File: config.mk
export PLATFORM = asap7
export DESIGN_NAME = im_loader
export DESIGN_NICKNAME = d
export VERILOG_FILES = /design/src/rtl/im_loader_pkg.sv /design/src/rtl/im_loader_word_assembler.sv /design/src/rtl/im_loader.sv
export SDC_FILE = /design/constraint.sdc
export NUM_CORES = 1
export LEC_CHECK = 0
export ABC_AREA = 0
export BUFFER_PORTS_ARGS = -buffer_cell BUFx2_ASAP7_75t_R
export CAP_MARGIN = 15
export CORE_MARGIN = 2
export CORE_UTILIZATION = 30
export CORNER = TC
export CTS_CLUSTER_SIZE = 24
export DETAILED_ROUTE_END_ITERATION = 6
export SLEW_MARGIN = 20
export SYNTH_ARGS = -nofsm -noshare
export SYNTH_HDL_FRONTEND = slang
export SYNTH_HIERARCHICAL = 1
export SYNTH_MINIMUM_KEEP_SIZE = 0
export SYNTH_SLANG_ARGS = --single-unit
File: constraint.sdc
# times in ps, capacitances in fF
create_clock -name clk -period 810 [get_ports clk]
set_clock_uncertainty 15 [all_clocks]
set_input_delay 40.5 -clock clk [delete_from_list [all_inputs] [get_ports clk]]
set_output_delay 40.5 -clock clk [all_outputs]
set_load 1 [all_outputs]
File: src/rtl/im_loader_pkg.sv
// rtl/im_loader_pkg.sv - shared IM geometry and loader state encoding
package im_loader_pkg;

    localparam int          IM_DEPTH   = 1024;
    localparam int          IM_AW      = 10;
    localparam logic [31:0] IM_BASE_PC = 32'h0000_3000;

    typedef enum logic [2:0] {
        HDR_HI = 3'd0,
        HDR_LO = 3'd1,
        DATA   = 3'd2,
        DONE   = 3'd3,
        ERR    = 3'd4
    } state_t;

    // Word index used by the fetch side for a given PC (pc[11:2] for the default size).
    function automatic logic [IM_AW-1:0] im_index(input logic [31:0] pc);
        logic [31:0] off;
        off = pc - IM_BASE_PC;
        return off[IM_AW+1:2];
    endfunction

endpackage

File: src/rtl/im_loader_word_assembler.sv
// rtl/im_loader_word_assembler.sv - big-endian byte-to-word assembler with registered word_ready
module word_assembler (
    input  logic        clk,
    input  logic        reset,
    input  logic        shift_en,
    input  logic [7:0]  byte_data,
    output logic        last_byte,
    output logic        word_ready,
    output logic [31:0] word
);

    logic [1:0]  byte_idx;
    logic [23:0] sreg;

    assign last_byte = (byte_idx == 2'd3);

    // word only changes on completion, so it holds its value between writes
    always_ff @(posedge clk) begin
        if (reset) begin
            byte_idx   <= 2'd0;
            sreg       <= 24'd0;
            word_ready <= 1'b0;
            word       <= 32'd0;
        end else begin
            word_ready <= 1'b0;
            if (shift_en) begin
                byte_idx <= byte_idx + 2'd1;
                sreg     <= {sreg[15:0], byte_data};
                if (last_byte) begin
                    word       <= {sreg, byte_data};
                    word_ready <= 1'b1;
                end
            end
        end
    end

endmodule

File: src/rtl/im_loader.sv
// rtl/im_loader.sv - loads a counted big-endian word image into IM, then releases the CPU
module im_loader
    import im_loader_pkg::*;
#(
    parameter int DEPTH = IM_DEPTH,
    parameter int AW    = IM_AW
) (
    input  logic          clk,
    input  logic          reset,
    input  logic          byte_valid,
    input  logic [7:0]    byte_data,
    output logic          byte_ready,
    output logic          im_we,
    output logic [AW-1:0] im_addr,
    output logic [31:0]   im_wdata,
    output logic          cpu_reset,
    output logic          done,
    output logic          err
);

    localparam logic [16:0] DEPTH_W = 17'(DEPTH);

    state_t      state;
    state_t      next_state;
    logic [15:0] total;
    logic [AW:0] word_cnt;
    logic [15:0] hdr_count;
    logic        accept;
    logic        shift_en;
    logic        last_byte;
    logic        last_word;

    assign hdr_count = {total[15:8], byte_data};
    assign accept    = byte_valid && byte_ready;
    assign shift_en  = accept && (state == DATA);
    assign last_word = (16'(word_cnt) == (total - 16'd1));

    word_assembler u_asm (
        .clk        (clk),
        .reset      (reset),
        .shift_en   (shift_en),
        .byte_data  (byte_data),
        .last_byte  (last_byte),
        .word_ready (im_we),
        .word       (im_wdata)
    );

    always_ff @(posedge clk) begin
        if (reset) begin
            state <= HDR_HI;
        end else begin
            state <= next_state;
        end
    end

    always_comb begin
        next_state = state;
        byte_ready = 1'b0;
        case (state)
            HDR_HI: begin
                byte_ready = 1'b1;
                if (byte_valid) next_state = HDR_LO;
            end
            HDR_LO: begin
                byte_ready = 1'b1;
                if (byte_valid) begin
                    if (hdr_count == 16'd0)
                        next_state = DONE;
                    else if ({1'b0, hdr_count} > DEPTH_W)
                        next_state = ERR;
                    else
                        next_state = DATA;
                end
            end
            DATA: begin
                byte_ready = 1'b1;
                // leave on the edge that completes the final word, which is the edge raising im_we
                if (byte_valid && last_byte && last_word) next_state = DONE;
            end
            DONE:    next_state = DONE;
            ERR:     next_state = ERR;
            default: next_state = HDR_HI;
        endcase
    end

    always_ff @(posedge clk) begin
        if (reset) begin
            total     <= 16'd0;
            word_cnt  <= '0;
            im_addr   <= '0;
            done      <= 1'b0;
            err       <= 1'b0;
            cpu_reset <= 1'b1;
        end else begin
            if (accept && state == HDR_HI) total[15:8] <= byte_data;
            if (accept && state == HDR_LO) total[7:0]  <= byte_data;
            if (shift_en && last_byte) begin
                im_addr  <= word_cnt[AW-1:0];
                word_cnt <= word_cnt + {{AW{1'b0}}, 1'b1};
            end
            if (state == DONE) done <= 1'b1;
            if (state == ERR)  err  <= 1'b1;
            // release lags done by a cycle so the final IM write has settled
            cpu_reset <= ~done;
        end
    end

endmodule

**Word level (Yosys, flattened, before mapping)**

Cells that the tools add are included.

- Divide/modulo/power cells: 0
- Mux-type cells: 8
- Eq/ne operators: 9
- Bitwise operators: 2
- $lt $le $gt $ge: 1
- Add/sub/neg operators: 3
- Reduce and logical (&&, ||, !) cells: 13
- Shifts and indexed selects: 0
- $mul: 0

Operators by type and width:

| cell | number |
|---|---|
| 11-bit by 16-bit == test with 1-bit output | 1 |
| 16-bit by 11-bit greater-than comparator with 1-bit output (second input constant) | 1 |
| 16-bit logical NOT | 1 |
| 16-bit by 1-bit subtractor with 16-bit output (second input constant) | 1 |
| 3-bit two-way mux | 5 |
| 3-bit one-hot mux with 5 select lines | 1 |
| 11-bit by 1-bit adder with 11-bit output (second input constant) | 1 |
| 1-bit logical AND | 7 |
| 3-bit by 2-bit == test with 1-bit output (second input constant) | 2 |
| 2-bit inequality test (second input constant) | 2 |
| 3-bit by 1-bit == test with 1-bit output (second input constant) | 1 |
| 3-bit == test (second input constant) | 1 |
| 3-bit logical NOT | 1 |
| 3-bit AND reduction | 1 |
| 3-bit OR reduction | 1 |
| 2-bit by 1-bit adder with 2-bit output (second input constant) | 1 |
| 2-bit == test (second input constant) | 1 |
| 1-bit two-way mux | 2 |
| 2-bit by 1-bit inequality test with 1-bit output (second input constant) | 1 |
| 1-bit inverter | 2 |
| 2-bit AND reduction | 1 |
| 2-bit OR reduction | 1 |

- Output and inout bits: 47
- Memory bits (read-only): 0
- Word-level logic and storage cells: 48
- Memories kept: 0
- Bits in latches: 0
- Input bits: 11
- RAM bits: 0
- Bits in registers: 102

**Depth between registers and ports, before layout**

Gate-level depths: netlist (run 1).

- Depth after elaboration: 7
- Mapped depth: 8
- Mapped depth without buffers: 7

**By module**

Netlist (run 1), hierarchy kept.

Modules (own cells, without submodules):

| module | instances | cells an instance | area each (µm²) |
|---|---|---|---|
| word_assembler | 1 | 257 | 34.190 |
| im_loader | 1 | 258 | 32.907 |

**Worst setup path before layout (run 1)**

Ideal clock, no wire load.

- Path type: register to register
- Start: reg u_asm.byte_idx[0]
- End: reg word_cnt[10]
- Path buffers: 1
- Cell stages (with the launch flop): 9
- Data arrival time: 338.8 ps
- Required time: 780.1 ps
- Path slack: 441.3 ps
- Clock period less this slack: 368.7 ps
- Library setup time: 14.9 ps
- Cells stage by stage: DFFHQNx1 -> NOR2x2 -> BUFx12f -> INVx1 -> OR5x1 -> OR4x1 -> OR5x1 -> XNOR2x1 -> AND2x4

- Cells in the longest elaborated chain, start to end: 2

RTL lines:

| element | line | RTL |
|---|---|---|
| from (decl) | im_loader_word_assembler.sv:12 | `logic [1:0] byte_idx;` |
| from (signal assigned) | im_loader_word_assembler.sv:27 | `byte_idx <= byte_idx + 2'd1;` |
| 2-bit == test | im_loader_word_assembler.sv:15 | `assign last_byte = (byte_idx == 2'd3);` |
| net last_byte | im_loader.sv:30 | `logic last_byte;` |
| 1-bit logical AND | im_loader.sv:97 | `if (shift_en && last_byte) begin` |
| to (signal assigned) | im_loader.sv:99 | `word_cnt <= word_cnt + {{AW{1'b0}}, 1'b1};` |
| to (decl) | im_loader.sv:26 | `logic [AW:0] word_cnt;` |

The timed path passes the listed nets, and every way through them passes these cells.
A chain may end at the register's enable or synchronous reset.

**Final worst setup path (run 1)**

Ends and elaborated chain as after synthesis.

==> out/qor.tcl, run 1 <==
set qor(finish.utilization_pct) 34.3
set qor(tns_ps) 0
set qor(yosysMostFrequentCell) {DFFHQNx1_ASAP7_75t_R}
set qor(dp.cells) 646
set qor(design.die.area_um2) 359
set qor(synth.top_cells.by_area) {DFFHQNx1_ASAP7_75t_R 44%, OA211x2_ASAP7_75t_R 15%, NAND2x1_ASAP7_75t_R 8.3%, INVx1_ASAP7_75t_R 5.5%, AO21x1_ASAP7_75t_R 5.2%}
set qor(placed_area_um2) 71.2
set qor(vias_per_cell) 6.84
set qor(number_of_h_tree_levels) 3
set qor(slew_margin_rel_pct) 25.8
set qor(fin_area_um2) 74.3
set qor(root_buffer) {BUFx4_ASAP7_75t_R}
set qor(initial_util_pct) 31.0
set qor(final.hold.worst_slack_ps) 6.82
set qor(syn_area_per_cell_um2) 0.130
set qor(cp_data_required_time_ps) 852
set qor(post_cts_resize_count) 0
set qor(async_reset_ff_share_pct) 0
set qor(all_layer_gr_usage_pct) 4.57
set qor(clock_latency_ps) 69
set qor(antenna_left) 0
set qor(ys_top_cells_by_count) {102 x DFFHQNx1_ASAP7_75t_R, 87 x OA211x2_ASAP7_75t_R, 85 x INVx1_ASAP7_75t_R, 64 x NAND2x1_ASAP7_75t_R, 40 x AO21x1_ASAP7_75t_R}
set qor(via_count_of_the_first_global_routing_pass) 4151
set qor(routed_wire_length_per_instance_um) 2.04
set qor(post_synth_num_cell_types) 33
set qor(grt_setup_unrepaired) {false}
set qor(final.min_clock_period_ps) 428
set qor(count_of_antenna_diodes_in_the_layout) 0
set qor(final_min_period_over_clock_period_pct) 52.9
set qor(power.leakage_nw) 71.0
set qor(layoutNonFillerInstCount) 673
set qor(gp_congestion) 0.527
set qor(wl_m3_um) 649
set qor(worst_setup_hold_path_clk_slew_ps) 32
set qor(synth_top_area_share_pct) 44.3
set qor(final_hold_fails) 0
set qor(globalRouteOverflowTotal) 0
set qor(worstSetupEndpointType) {flop}
set qor(design.portCount) 58
set qor(critical_path.startpoint_type) {flop}
set qor(dominantRegCellSynth) {DFFHQNx1_ASAP7_75t_R}
set qor(fp.dieW_um) 19.0
set qor(timing.max_cap.violations) 0
set qor(cts-root-to-sink-buffers) 2
set qor(share_of_cells_above_drive_strength_1_pct) 37.5
set qor(detailedPlacementHpwl_um) 964
set qor(finalMaxSlewViolations) 0
set qor(synth_top_cell_by_area) {DFFHQNx1_ASAP7_75t_R}
set qor(routedLengthm2_um) 570
set qor(fin_nets) 571
set qor(synthesis.yosys.warnings) 33
set qor(post-cts-setup-buffers) 0
set qor(max_slew.worst_pin.slew_ps) 237
set qor(num-fill-cells) 1012
set qor(hold_path_class) {input pin to flop}
set qor(floorplan.die.height_um) 19.0
set qor(cts_tree) {done}
set qor(syn-cell-area_um2) 67.1
set qor(route.detailed.drc) 0
set qor(grt_start_max_net_pins) 60
set qor(area_delta_synth_final_pct) 10.8
set qor(peakVddDrop_uv) 1270
set qor(numCtsBuffers) 9
set qor(placementRows) 54
set qor(drt-pass1-iter-count) 4
set qor(drt-initial-drc-count) 114
set qor(clock_sinks) 102
set qor(core_area_um2) 217
set qor(synth_net_count) 526
set qor(dr_wl_m4_um) 127
set qor(cp.arrival_ps) 470
set qor(clock.fmax_mhz) 2330
set qor(top_signal_layer_used) {M5}
set qor(synthesis.instances) 515
set qor(yosysSeqAreaShare_pct) 44.3
set qor(setup.worst_path.class) {flop to flop}
set qor(io_buffer_count) 57
set qor(status) {complete, no violations}
set qor(power-per-cell-area_mw_per_mm2) 3770
set qor(worst-path-max-fanout) 37
set qor(synth_seq_cells) 102
set qor(grt_first_pass_wirelength_mm) 2.16
set qor(routed-via-count) 4600
set qor(report.final.setup_viol) 0
set qor(finalWirelength_mm) 1.37
-- final timing paths --
kind	from	to	slack (ps)	cells past startpoint
hold reg to reg	done$_SDFFE_PP0P_	cpu_reset$_SDFF_PP1_	45	1
setup reg to reg	u_asm/byte_idx[0]$_SDFFE_PP0P_	word_cnt[10]$_SDFFE_PP0P_	382	7
setup / recovery	u_asm/byte_idx[0]$_SDFFE_PP0P_	word_cnt[10]$_SDFFE_PP0P_	382	7
hold / removal	byte_valid	state[1]$_SDFFE_PP0P_	7	3
-- worst max-delay path, stage by stage (launching register included) --
cell                  delay (ps)
DFFHQNx1_ASAP7_75t_R          73
NOR2x2_ASAP7_75t_R            73
INVx1_ASAP7_75t_R             27
OR5x1_ASAP7_75t_R             61
OR4x1_ASAP7_75t_R             60
OR5x1_ASAP7_75t_R             61
XNOR2x1_ASAP7_75t_R           17
AND2x4_ASAP7_75t_R            21
-- registers in the layout, summed over array words and instances, names as in the netlist --
name / count
done: 1
u_asm/sreg: 24
u_asm/byte_idx: 2
u_asm/word_ready: 1
cpu_reset: 1
err: 1
word_cnt: 11
total: 16
im_addr: 10
state: 3
u_asm/word: 32
-- cell type report --
class	instances	area (um2)	share of cell area, %
clock inverter	6	1.24	1.67
timing repair buffer	70	5.13	6.90
tap	108	3.15	4.24
inverter	86	3.78	5.08
multi-input combinational	291	30.2	40.6
clock buffer	10	1.12	1.51
sequential	102	29.7	40.0
-- cells in the final DEF, fill, tap and decap left out, drive strengths merged --
master / n
DFFHQN: 102
INV: 89
OA211: 87
BUF: 80
NAND2: 65
AO21: 40
AND3: 19
AND2: 10
OA21: 9
OR3: 8
AND4: 8
OAI21: 8
XOR2: 7
XNOR2: 6
NOR2: 5
OR2: 4
OR4: 3
OR5: 3
AND5: 3
CKINVDC: 3
AO32: 2
AOI211: 2
NAND3: 1
AOI21: 1
-- cells by family (layout without fill, tap and decap cells) --
| logic type | after synthesis | after routing | synth area share [%] |
|---|---|---|---|
| AO/OA/AOI/OAI | 149 | 149 | 24.1 |
| flip-flops | 102 | 102 | 44.3 |
| buffers and inverters | 122 | 172 | 10.7 |
| AND/OR/NAND/NOR | 129 | 129 | 17.7 |
| XOR/XNOR | 13 | 13 | 3.13 |
-- per-layer routing --
layer	vias to the layer above	GRT usage [%]
M6	0	0
M4	38	2.28
M7	-	0
M2	2504	10.3
M3	234	8.81
M5	0	0.904
M1	1824	-
-- report_power, final --
part / total, mW / internal [mW] / switching, mW
Sequential: 0.158 / 0.153 / 0.00510
Combinational: 0.0360 / 0.0185 / 0.0175
Clock: 0.0859 / 0.0302 / 0.0557
-- per-stage QoR --
stage               power (mW)  worst slack, ps
CTS                      0.281              385
finish                   0.280              382
floorplan                0.196              441
global route             0.287              367
detailed placement       0.200              386
global placement         0.199              392
-- what timing repair did --
item / CTS / global route
hold endpoints to repair: 34 / 0
setup endpoints to repair: 0 / 0
hold buffers: 11 / 0
Power figures use the tool's default switching activity.
==> run 2: changes to the inputs <==
Settings changed: ABC_AREA 0 to 1.
Clock period 810 ps to 415 ps, I/O delays scaled along.
==> run 2 against run 1 <==
Compared with the run above: flip-flop and latch count is the same; clock power grew 140%; via count grew 5.3%; worst hold slack lost 1.5 ps.
==> out/qor.tcl, run 2 <==
set qor(status) {complete, no violations}
set qor(layout.cells.most_common) {DFFHQNx1_ASAP7_75t_R}
set qor(clock.fmax_mhz) 2830 ;# +21%
set qor(all_layer_gr_usage_pct) 4.29 ;# -0.27 points
set qor(worstSetupEndpointType) {flop}
set qor(placementRows) 59 ;# +9.3%
set qor(report.final.setup_viol) 0 ;# unchanged
set qor(final_hold_fails) 0 ;# unchanged
set qor(gp_congestion) 0.539 ;# +2.3%
set qor(synth.top_cells.by_area) {DFFHQNx1_ASAP7_75t_R 38%, AOI21x1_ASAP7_75t_R 8.4%, OAI21x1_ASAP7_75t_R 6.6%, NAND2x1_ASAP7_75t_R 5.8%, NOR2x1_ASAP7_75t_R 5.8%}
set qor(finish.utilization_pct) 34.2 ;# -0.17 points
set qor(share_of_cells_above_drive_strength_1_pct) 29.6 ;# -7.9 points
set qor(routed-via-count) 4843 ;# +5.3%
set qor(synthesis.instances) 607 ;# +18%
set qor(syn-cell-area_um2) 79.3 ;# +18%
set qor(fin_nets) 683 ;# +20%
set qor(finalWirelength_mm) 1.44 ;# +5.1%
set qor(antenna_left) 0 ;# unchanged
set qor(design.die.area_um2) 410 ;# +14%
set qor(drt-initial-drc-count) 91 ;# -20%
set qor(worst_setup_hold_path_clk_slew_ps) 33 ;# about the same
set qor(finalMaxSlewViolations) 0 ;# unchanged
set qor(final_power_uw) 639 ;# +130%
set qor(syn_area_per_cell_um2) 0.131 ;# +0.29%
set qor(max_slew.worst_pin.slew_ps) 218 ;# -19.4 ps
set qor(root_buffer) {BUFx4_ASAP7_75t_R}
set qor(core_area_um2) 258 ;# +19%
set qor(fp.dieW_um) 20.3 ;# +6.9%
set qor(route.detailed.drc) 0 ;# unchanged
set qor(final.min_clock_period_ps) 354 ;# -74.6 ps
set qor(final_min_period_over_clock_period_pct) 85.3 ;# +32 points
set qor(design.portCount) 58 ;# unchanged
set qor(ys_top_cells_by_count) {102 x DFFHQNx1_ASAP7_75t_R, 96 x INVx1_ASAP7_75t_R, 57 x AOI21x1_ASAP7_75t_R, 53 x NAND2x1_ASAP7_75t_R, 53 x NOR2x1_ASAP7_75t_R}
set qor(synth_top_cell_by_area) {DFFHQNx1_ASAP7_75t_R}
set qor(cts-root-to-sink-buffers) 2 ;# unchanged
set qor(dominantRegCellSynth) {DFFHQNx1_ASAP7_75t_R}
set qor(synth_seq_cells) 102 ;# unchanged
set qor(grt_util_m3_pct) 7.86 ;# -0.94 points
set qor(synth_top_area_share_pct) 37.5 ;# -6.8 points
set qor(cp.arrival_ps) 395 ;# -75 ps
set qor(clock_latency_ps) 69 ;# about the same
set qor(timing.max_cap.violations) 0 ;# unchanged
set qor(slew_margin_rel_pct) 31.9 ;# +6.1 points
set qor(detailedPlacementHpwl_mm) 1.01 ;# +5.0%
set qor(worst-path-max-fanout) 7 ;# -81%
set qor(peakVddDrop_uv) 2390 ;# +89%
set qor(largest_reg_by_ff_count) {u_asm/word}
set qor(numCtsBuffers) 9 ;# unchanged
set qor(area_delta_synth_final_pct) 11.2
set qor(final.hold.worst_slack_ps) 5.28 ;# -1.54 ps
set qor(via_count_of_the_first_global_routing_pass) 4513 ;# +8.7%
set qor(power.leakage_nw) 78.8 ;# +11%
set qor(floorplan.die.height_um) 20.3 ;# +6.9%
set qor(post-cts-setup-buffers) 0 ;# unchanged
set qor(gr-max-usage-layer) {M2}
set qor(power-per-cell-area_mw_per_mm2) 7240 ;# +92%
set qor(grt_first_pass_wirelength_mm) 2.32 ;# +7.7%
set qor(grt_setup_unrepaired) {false}
set qor(mostFrequentLayoutCells) {102 x DFFHQNx1_ASAP7_75t_R, 96 x INVx1_ASAP7_75t_R, 84 x BUFx2_ASAP7_75t_R, 57 x AOI21x1_ASAP7_75t_R}
set qor(cp_data_required_time_ps) 457 ;# -395 ps
set qor(cts_tree) {done}
set qor(synthesis.yosys.warnings) 33 ;# unchanged
set qor(io_buffer_count) 57 ;# unchanged
set qor(critical_path.startpoint_type) {flop}
set qor(number_of_h_tree_levels) 3 ;# unchanged
set qor(tns_ps) 0 ;# unchanged
set qor(m4_usage_pct) 1.78 ;# -0.51 points
set qor(synth_net_count) 618 ;# +17%
set qor(async_reset_ff_share_pct) 0 ;# unchanged
set qor(count_of_antenna_diodes_in_the_layout) 0 ;# unchanged
set qor(clock_sinks) 102 ;# unchanged
set qor(yosysMostFrequentCell) {DFFHQNx1_ASAP7_75t_R}
set qor(vias_per_cell) 6.10 ;# -11%
set qor(yosysSeqAreaShare_pct) 37.5 ;# -6.8 points
set qor(post_synth_num_cell_types) 34 ;# +3.0%
set qor(initial_util_pct) 30.7 ;# -0.26 points
set qor(globalRouteOverflowTotal) 0 ;# unchanged
set qor(largest_register_ff_count) 32 ;# unchanged
set qor(grt_start_max_net_pins) 58 ;# -3.3%
set qor(routed_wire_length_per_instance_um) 1.81 ;# -11%
set qor(drt-pass1-iter-count) 3 ;# -1
set qor(hold_path_class) {input pin to flop}
set qor(largest_registers) {u_asm/word (32), u_asm/sreg (24), total (16)}
set qor(setup.worst_path.class) {flop to flop}
set qor(grt_util_m2_pct) 10.5 ;# +0.19 points
run 2: cell types whose count changed after synthesis, moves of 10 or more:
| cell | delta |
|---|---|
| AND3x1_ASAP7_75t_R | -10 |
| AO21x1_ASAP7_75t_R | -20 |
| AOI21x1_ASAP7_75t_R | +56 |
| BUFx2_ASAP7_75t_R | -10 |
| INVx1_ASAP7_75t_R | +11 |
| NAND2x1_ASAP7_75t_R | -11 |
| NAND3x1_ASAP7_75t_R | +26 |
| NOR2x1_ASAP7_75t_R | +49 |
| OA211x2_ASAP7_75t_R | -77 |
| OA21x2_ASAP7_75t_R | +35 |
| OAI21x1_ASAP7_75t_R | +37 |
run 2: kinds of logic (layout without fill, tap and decap cells):
group / Yosys count / after routing / share of synthesized area (%)
flip-flops: 102 / 102 / 37.5
AO/OA/AOI/OAI: 178 / 178 / 24.7
AND/OR/NAND/NOR: 179 / 179 / 24.4
buffers and inverters: 138 / 207 / 11.3
XOR/XNOR: 10 / 10 / 2.04
run 2: layout make-up:
type                            count  area (um2)
Clock buffer                       11        1.79
Clock inverter                      4        1.12
Fill cell                        1212         170
Inverter                          100        4.46
Multi-Input combinational cell    367        40.6
Sequential cell                   102        29.7
Tap cell                          118        3.44
Timing Repair Buffer               92        7.00
run 2: power by group:
| group | total (mW) | internal (mW) | switching, mW |
|---|---|---|---|
| Sequential | 0.311 | 0.300 | 0.0109 |
| Combinational | 0.123 | 0.0502 | 0.0728 |
| Clock | 0.204 | 0.0951 | 0.109 |
run 2: worst max-delay path, cell delays in order, from the launching register on:
cell	delay [ps]
DFFHQNx1_ASAP7_75t_R	88
NAND2x2_ASAP7_75t_R	37
NOR2x2_ASAP7_75t_R	36
NAND3x2_ASAP7_75t_R	23
NAND2x1_ASAP7_75t_R	13
XOR2x2_ASAP7_75t_R	33
NOR2x1_ASAP7_75t_R	13
NAND3x1_ASAP7_75t_R	19
OAI21x1_ASAP7_75t_R	19
AOI211x1_ASAP7_75t_R	18
BUFx2_ASAP7_75t_R	25
run 2: stage by stage:
stage / cells / area, um2 / worst slack [ps]
floorplan: 607 / 79.3 / 78.6
global placement: 752 / 83.3 / 73.9
detailed placement: 752 / 83.3 / 68.4
CTS: 793 / 88.1 / 62.9
global route: 794 / 88.2 / 46.7
finish: 794 / 88.2 / 61.2
run 2: worst paths after layout:
check	from	end	slack, ps	depth (start not counted)
max	total[1]$_SDFFE_PP0P_	state[1]$_SDFFE_PP0P_	61	10
min	byte_data[0]	u_asm/sreg[0]$_SDFFE_PP0P_	5	4
max reg2reg	total[1]$_SDFFE_PP0P_	state[1]$_SDFFE_PP0P_	61	10
min reg2reg	u_asm/sreg[15]$_SDFFE_PP0P_	u_asm/sreg[23]$_SDFFE_PP0P_	35	1
run 2: routing by layer:
layer / wire length (um) / up-vias
M1: - / 2064
M2: 652 / 2588
M3: 644 / 165
M4: 106 / 26
M5: 37 / 0
M6: 0 / 0
M7: 0 / -
run 2: timing repair:
| action | in CTS | in global routing |
|---|---|---|
| gates resized for setup | 0 | 0 |
| hold buffers | 26 | 1 |
| endpoints found under the setup margin | 0 | 0 |
| hold endpoints to repair | 38 | 1 |
==> run 3: changes to the inputs <==
Settings changed: ABC_AREA 1 to default.
==> run 3 against run 2 <==
Compared with the run above: core utilization rose by 0.83 points; sequential share of layout area rose by 5.5 points; via count fell by 2.7%; total power fell by 13%; die area fell by 12%; global-route usage rose by 0.41 points; clock-buffer cell count fell by 2; first-iteration DRC count rose by 82%; critical path type unchanged; largest cell class unchanged; largest power group unchanged.
==> out/qor.tcl, run 3 (synthesis results as in run 1) <==
set qor(register_area_um2) 29.7 ;# unchanged
set qor(globalRouteOverflowTotal) 0 ;# unchanged
set qor(dp_worst_setup_slack_ps) 61.2 ;# -7.18 ps
set qor(core_area_um2) 217 ;# -16%
set qor(power-per-cell-area_mw_per_mm2) 7360 ;# +1.6%
set qor(worstSetupEndpointType) {flop}
set qor(setup.worst_path.class) {flop to flop}
set qor(detailedPlacementHpwl_um) 959 ;# -5.2%
set qor(hold_end) {u_asm/sreg[4]$_SDFFE_PP0P_}
set qor(final_min_period_over_clock_period_pct) 86.5 ;# +1.2 points
set qor(multiInputGateArea_um2) 30.2 ;# -26%
set qor(mostFrequentLayoutCells) {102 x DFFHQNx1_ASAP7_75t_R, 87 x OA211x2_ASAP7_75t_R, 85 x INVx1_ASAP7_75t_R, 79 x BUFx2_ASAP7_75t_R, 64 x NAND2x1_ASAP7_75t_R}
set qor(cp.arrival_ps) 402 ;# +7 ps
set qor(clock.fmax_mhz) 2790 ;# -1.4%
set qor(grt_setup_unrepaired) {false}
set qor(cp_cell_sequence) {NAND3x1, OR5x1, OR4x1, OR5x1, XNOR2x1, AND2x4}
set qor(route.detailed.drc) 0 ;# unchanged
set qor(grt_first_pass_wirelength_mm) 2.21 ;# -4.7%
set qor(design.portCount) 58 ;# unchanged
set qor(cts-root-to-sink-buffers) 2 ;# unchanged
set qor(initial_util_pct) 31.0 ;# +0.26 points
set qor(timing.max_cap.violations) 0 ;# unchanged
set qor(finalWirelength_mm) 1.41 ;# -1.9%
set qor(drt-pass1-iter-count) 4 ;# +1
set qor(grt_start_max_net_pins) 60 ;# +3.4%
set qor(max_slew.worst_pin.slew_ps) 158 ;# -60.0 ps
set qor(drt-initial-drc-count) 166 ;# +82%
set qor(slowest_stage) {DFFHQNx1_ASAP7_75t_R}
set qor(root_buffer) {BUFx4_ASAP7_75t_R}
set qor(floorplan.die.height_um) 19.0 ;# -6.4%
set qor(clock_latency_ps) 72 ;# +4 ps
set qor(numCtsBuffers) 9 ;# unchanged
set qor(largest_registers) {u_asm/word (32), u_asm/sreg (24), total (16)}
set qor(io_buffer_count) 57 ;# unchanged
set qor(hold_path_class) {input pin to flop}
set qor(status) {complete, no violations}
set qor(final.min_clock_period_ps) 359 ;# +5.16 ps
set qor(gp_congestion) 0.526 ;# -2.4%
set qor(design.die.area_um2) 359 ;# -12%
set qor(layout.cells.most_common) {DFFHQNx1_ASAP7_75t_R}
set qor(report.final.setup_viol) 0 ;# unchanged
set qor(critical_path.startpoint_type) {flop}
set qor(routed-via-count) 4711 ;# -2.7%
set qor(worst_setup_hold_path_clk_slew_ps) 38 ;# +6 ps
set qor(final_hold_fails) 0 ;# unchanged
set qor(peakVddDrop_uv) 2140 ;# -10%
set qor(largest_reg_by_ff_count) {u_asm/word}
set qor(timing.critical_path.buf_inv) 0 ;# -1
set qor(cts_hold_buffers) 22 ;# -15%
set qor(placementRows) 54 ;# -8.5%
set qor(min_path_cells) 4 ;# unchanged
set qor(worst_slack_ps) 56.0 ;# -5.16 ps
set qor(critical_path.reg2reg.endpoint) {word_cnt[10]$_SDFFE_PP0P_}
set qor(vias_per_cell) 6.85 ;# +12%
set qor(final_power_uw) 558 ;# -13%
set qor(fin_nets) 586 ;# -14%
set qor(antenna_left) 0 ;# unchanged
set qor(post_cts_resize_count) 0 ;# unchanged
set qor(area_delta_synth_final_pct) 12.9
set qor(tns_ps) 0 ;# unchanged
set qor(max_stage_delay_ps) 91 ;# +3 ps
set qor(setup.reg_to_reg.worst_slack_ps) 56 ;# -5 ps
set qor(slew_margin_rel_pct) 50.6 ;# +19 points
set qor(via_count_of_the_first_global_routing_pass) 4288 ;# -5.0%
set qor(crit_top_cell) {OR5x1_ASAP7_75t_R}
set qor(number_of_h_tree_levels) 3 ;# unchanged
set qor(ff2ff_path_depth) 6 ;# -4
set qor(num-fill-cells) 1026 ;# -15%
set qor(holdCritStartpoint) {byte_data[4]}
set qor(count_of_antenna_diodes_in_the_layout) 0 ;# unchanged
set qor(share_of_cells_above_drive_strength_1_pct) 39.1 ;# +9.6 points
set qor(power.leakage_nw) 73.2 ;# -7.1%
set qor(worst-path-max-fanout) 10 ;# +3
set qor(routed_wire_length_per_instance_um) 2.05 ;# +13%
set qor(r2r-start) {state[2]$_SDFFE_PP0P_}
set qor(post-cts-setup-buffers) 0 ;# unchanged
set qor(cpLargestDelayFamily) {simple AND/OR/NAND/NOR gates}
set qor(all_layer_gr_usage_pct) 4.71 ;# +0.41 points
set qor(cts_tree) {done}
set qor(finalMaxSlewViolations) 0 ;# unchanged
set qor(fp.dieW_um) 19.0 ;# -6.4%
set qor(largest_register_ff_count) 32 ;# unchanged
set qor(timing.critical_path.depth) 6 ;# -4
set qor(cp_data_required_time_ps) 458 ;# about the same
set qor(clock_sinks) 102 ;# unchanged
set qor(finish.utilization_pct) 35.0 ;# +0.83 points
[run 3: changes by cell type in the layout (fill, tap and decap cells not counted), moves of 5 or more]
cell and change:
NAND3x1_ASAP7_75t_R -26, AND4x1_ASAP7_75t_R +5, BUFx2_ASAP7_75t_R -5, AO21x1_ASAP7_75t_R +20, AND3x1_ASAP7_75t_R +10, OA211x2_ASAP7_75t_R +77
NOR2x1_ASAP7_75t_R -49, OA21x2_ASAP7_75t_R -35, AOI21x1_ASAP7_75t_R -56, OR3x1_ASAP7_75t_R +6, OAI21x1_ASAP7_75t_R -37, INVx1_ASAP7_75t_R -11
NAND2x1_ASAP7_75t_R +11
[run 3: final cells by class]
| class | count | share of cell area [%] |
|---|---|---|
| Clock inverter | 7 | 2.10 |
| Multi-Input combinational cell | 291 | 39.8 |
| Inverter | 86 | 4.98 |
| Timing Repair Buffer | 85 | 8.45 |
| Clock buffer | 9 | 1.21 |
| Sequential cell | 102 | 39.3 |
| Tap cell | 108 | 4.16 |
[run 3: worst max path at each step]
stage	start	to	slack (ps)
floorplan	u_asm/byte_idx[0]$_SDFFE_PP0P_	word_cnt[10]$_SDFFE_PP0P_	46
global placement	state[2]$_SDFFE_PP0P_	word_cnt[10]$_SDFFE_PP0P_	65
detailed placement	state[2]$_SDFFE_PP0P_	word_cnt[10]$_SDFFE_PP0P_	61
CTS	state[2]$_SDFFE_PP0P_	word_cnt[10]$_SDFFE_PP0P_	57
global route	state[2]$_SDFFE_PP0P_	word_cnt[10]$_SDFFE_PP0P_	46
finish	state[2]$_SDFFE_PP0P_	word_cnt[10]$_SDFFE_PP0P_	56
[run 3: worst reg2reg max path, stage by stage (launching register included)]
cell and delay [ps]:
DFFHQNx1_ASAP7_75t_R 91, NAND3x1_ASAP7_75t_R 21, OR5x1_ASAP7_75t_R 61, OR4x1_ASAP7_75t_R 59, OR5x1_ASAP7_75t_R 62, XNOR2x1_ASAP7_75t_R 17, AND2x4_ASAP7_75t_R 21
[run 3: layer usage]
layer  vias up  wire length, um  global-route usage (%)
M1        1855                -                       -
M2        2578              606                    10.9
M3         243              655                    8.77
M4          35              124                    2.40
M5           0               25                    1.00
M6           0                0                       0
M7           -                0                       0
[run 3: power by group]
| part | total (mW) | leakage [nW] | internal, mW | switching [mW] |
|---|---|---|---|---|
| clock | 0.177 | 2.40 | 0.0553 | 0.122 |
| combinational | 0.0730 | 48.4 | 0.0377 | 0.0352 |
| sequential | 0.308 | 22.4 | 0.298 | 0.00954 |
[run 3: stage by stage]
| stage | instances | instance area, um2 | hold slack, ps |
|---|---|---|---|
| floorplan | 515 | 67.1 | 2.91 |
| global placement | 650 | 71.6 | 28.3 |
| detailed placement | 650 | 71.6 | 27.7 |
| CTS | 688 | 75.8 | 4.66 |
| global route | 688 | 75.8 | 2.22 |
| finish | 688 | 75.8 | 5.49 |
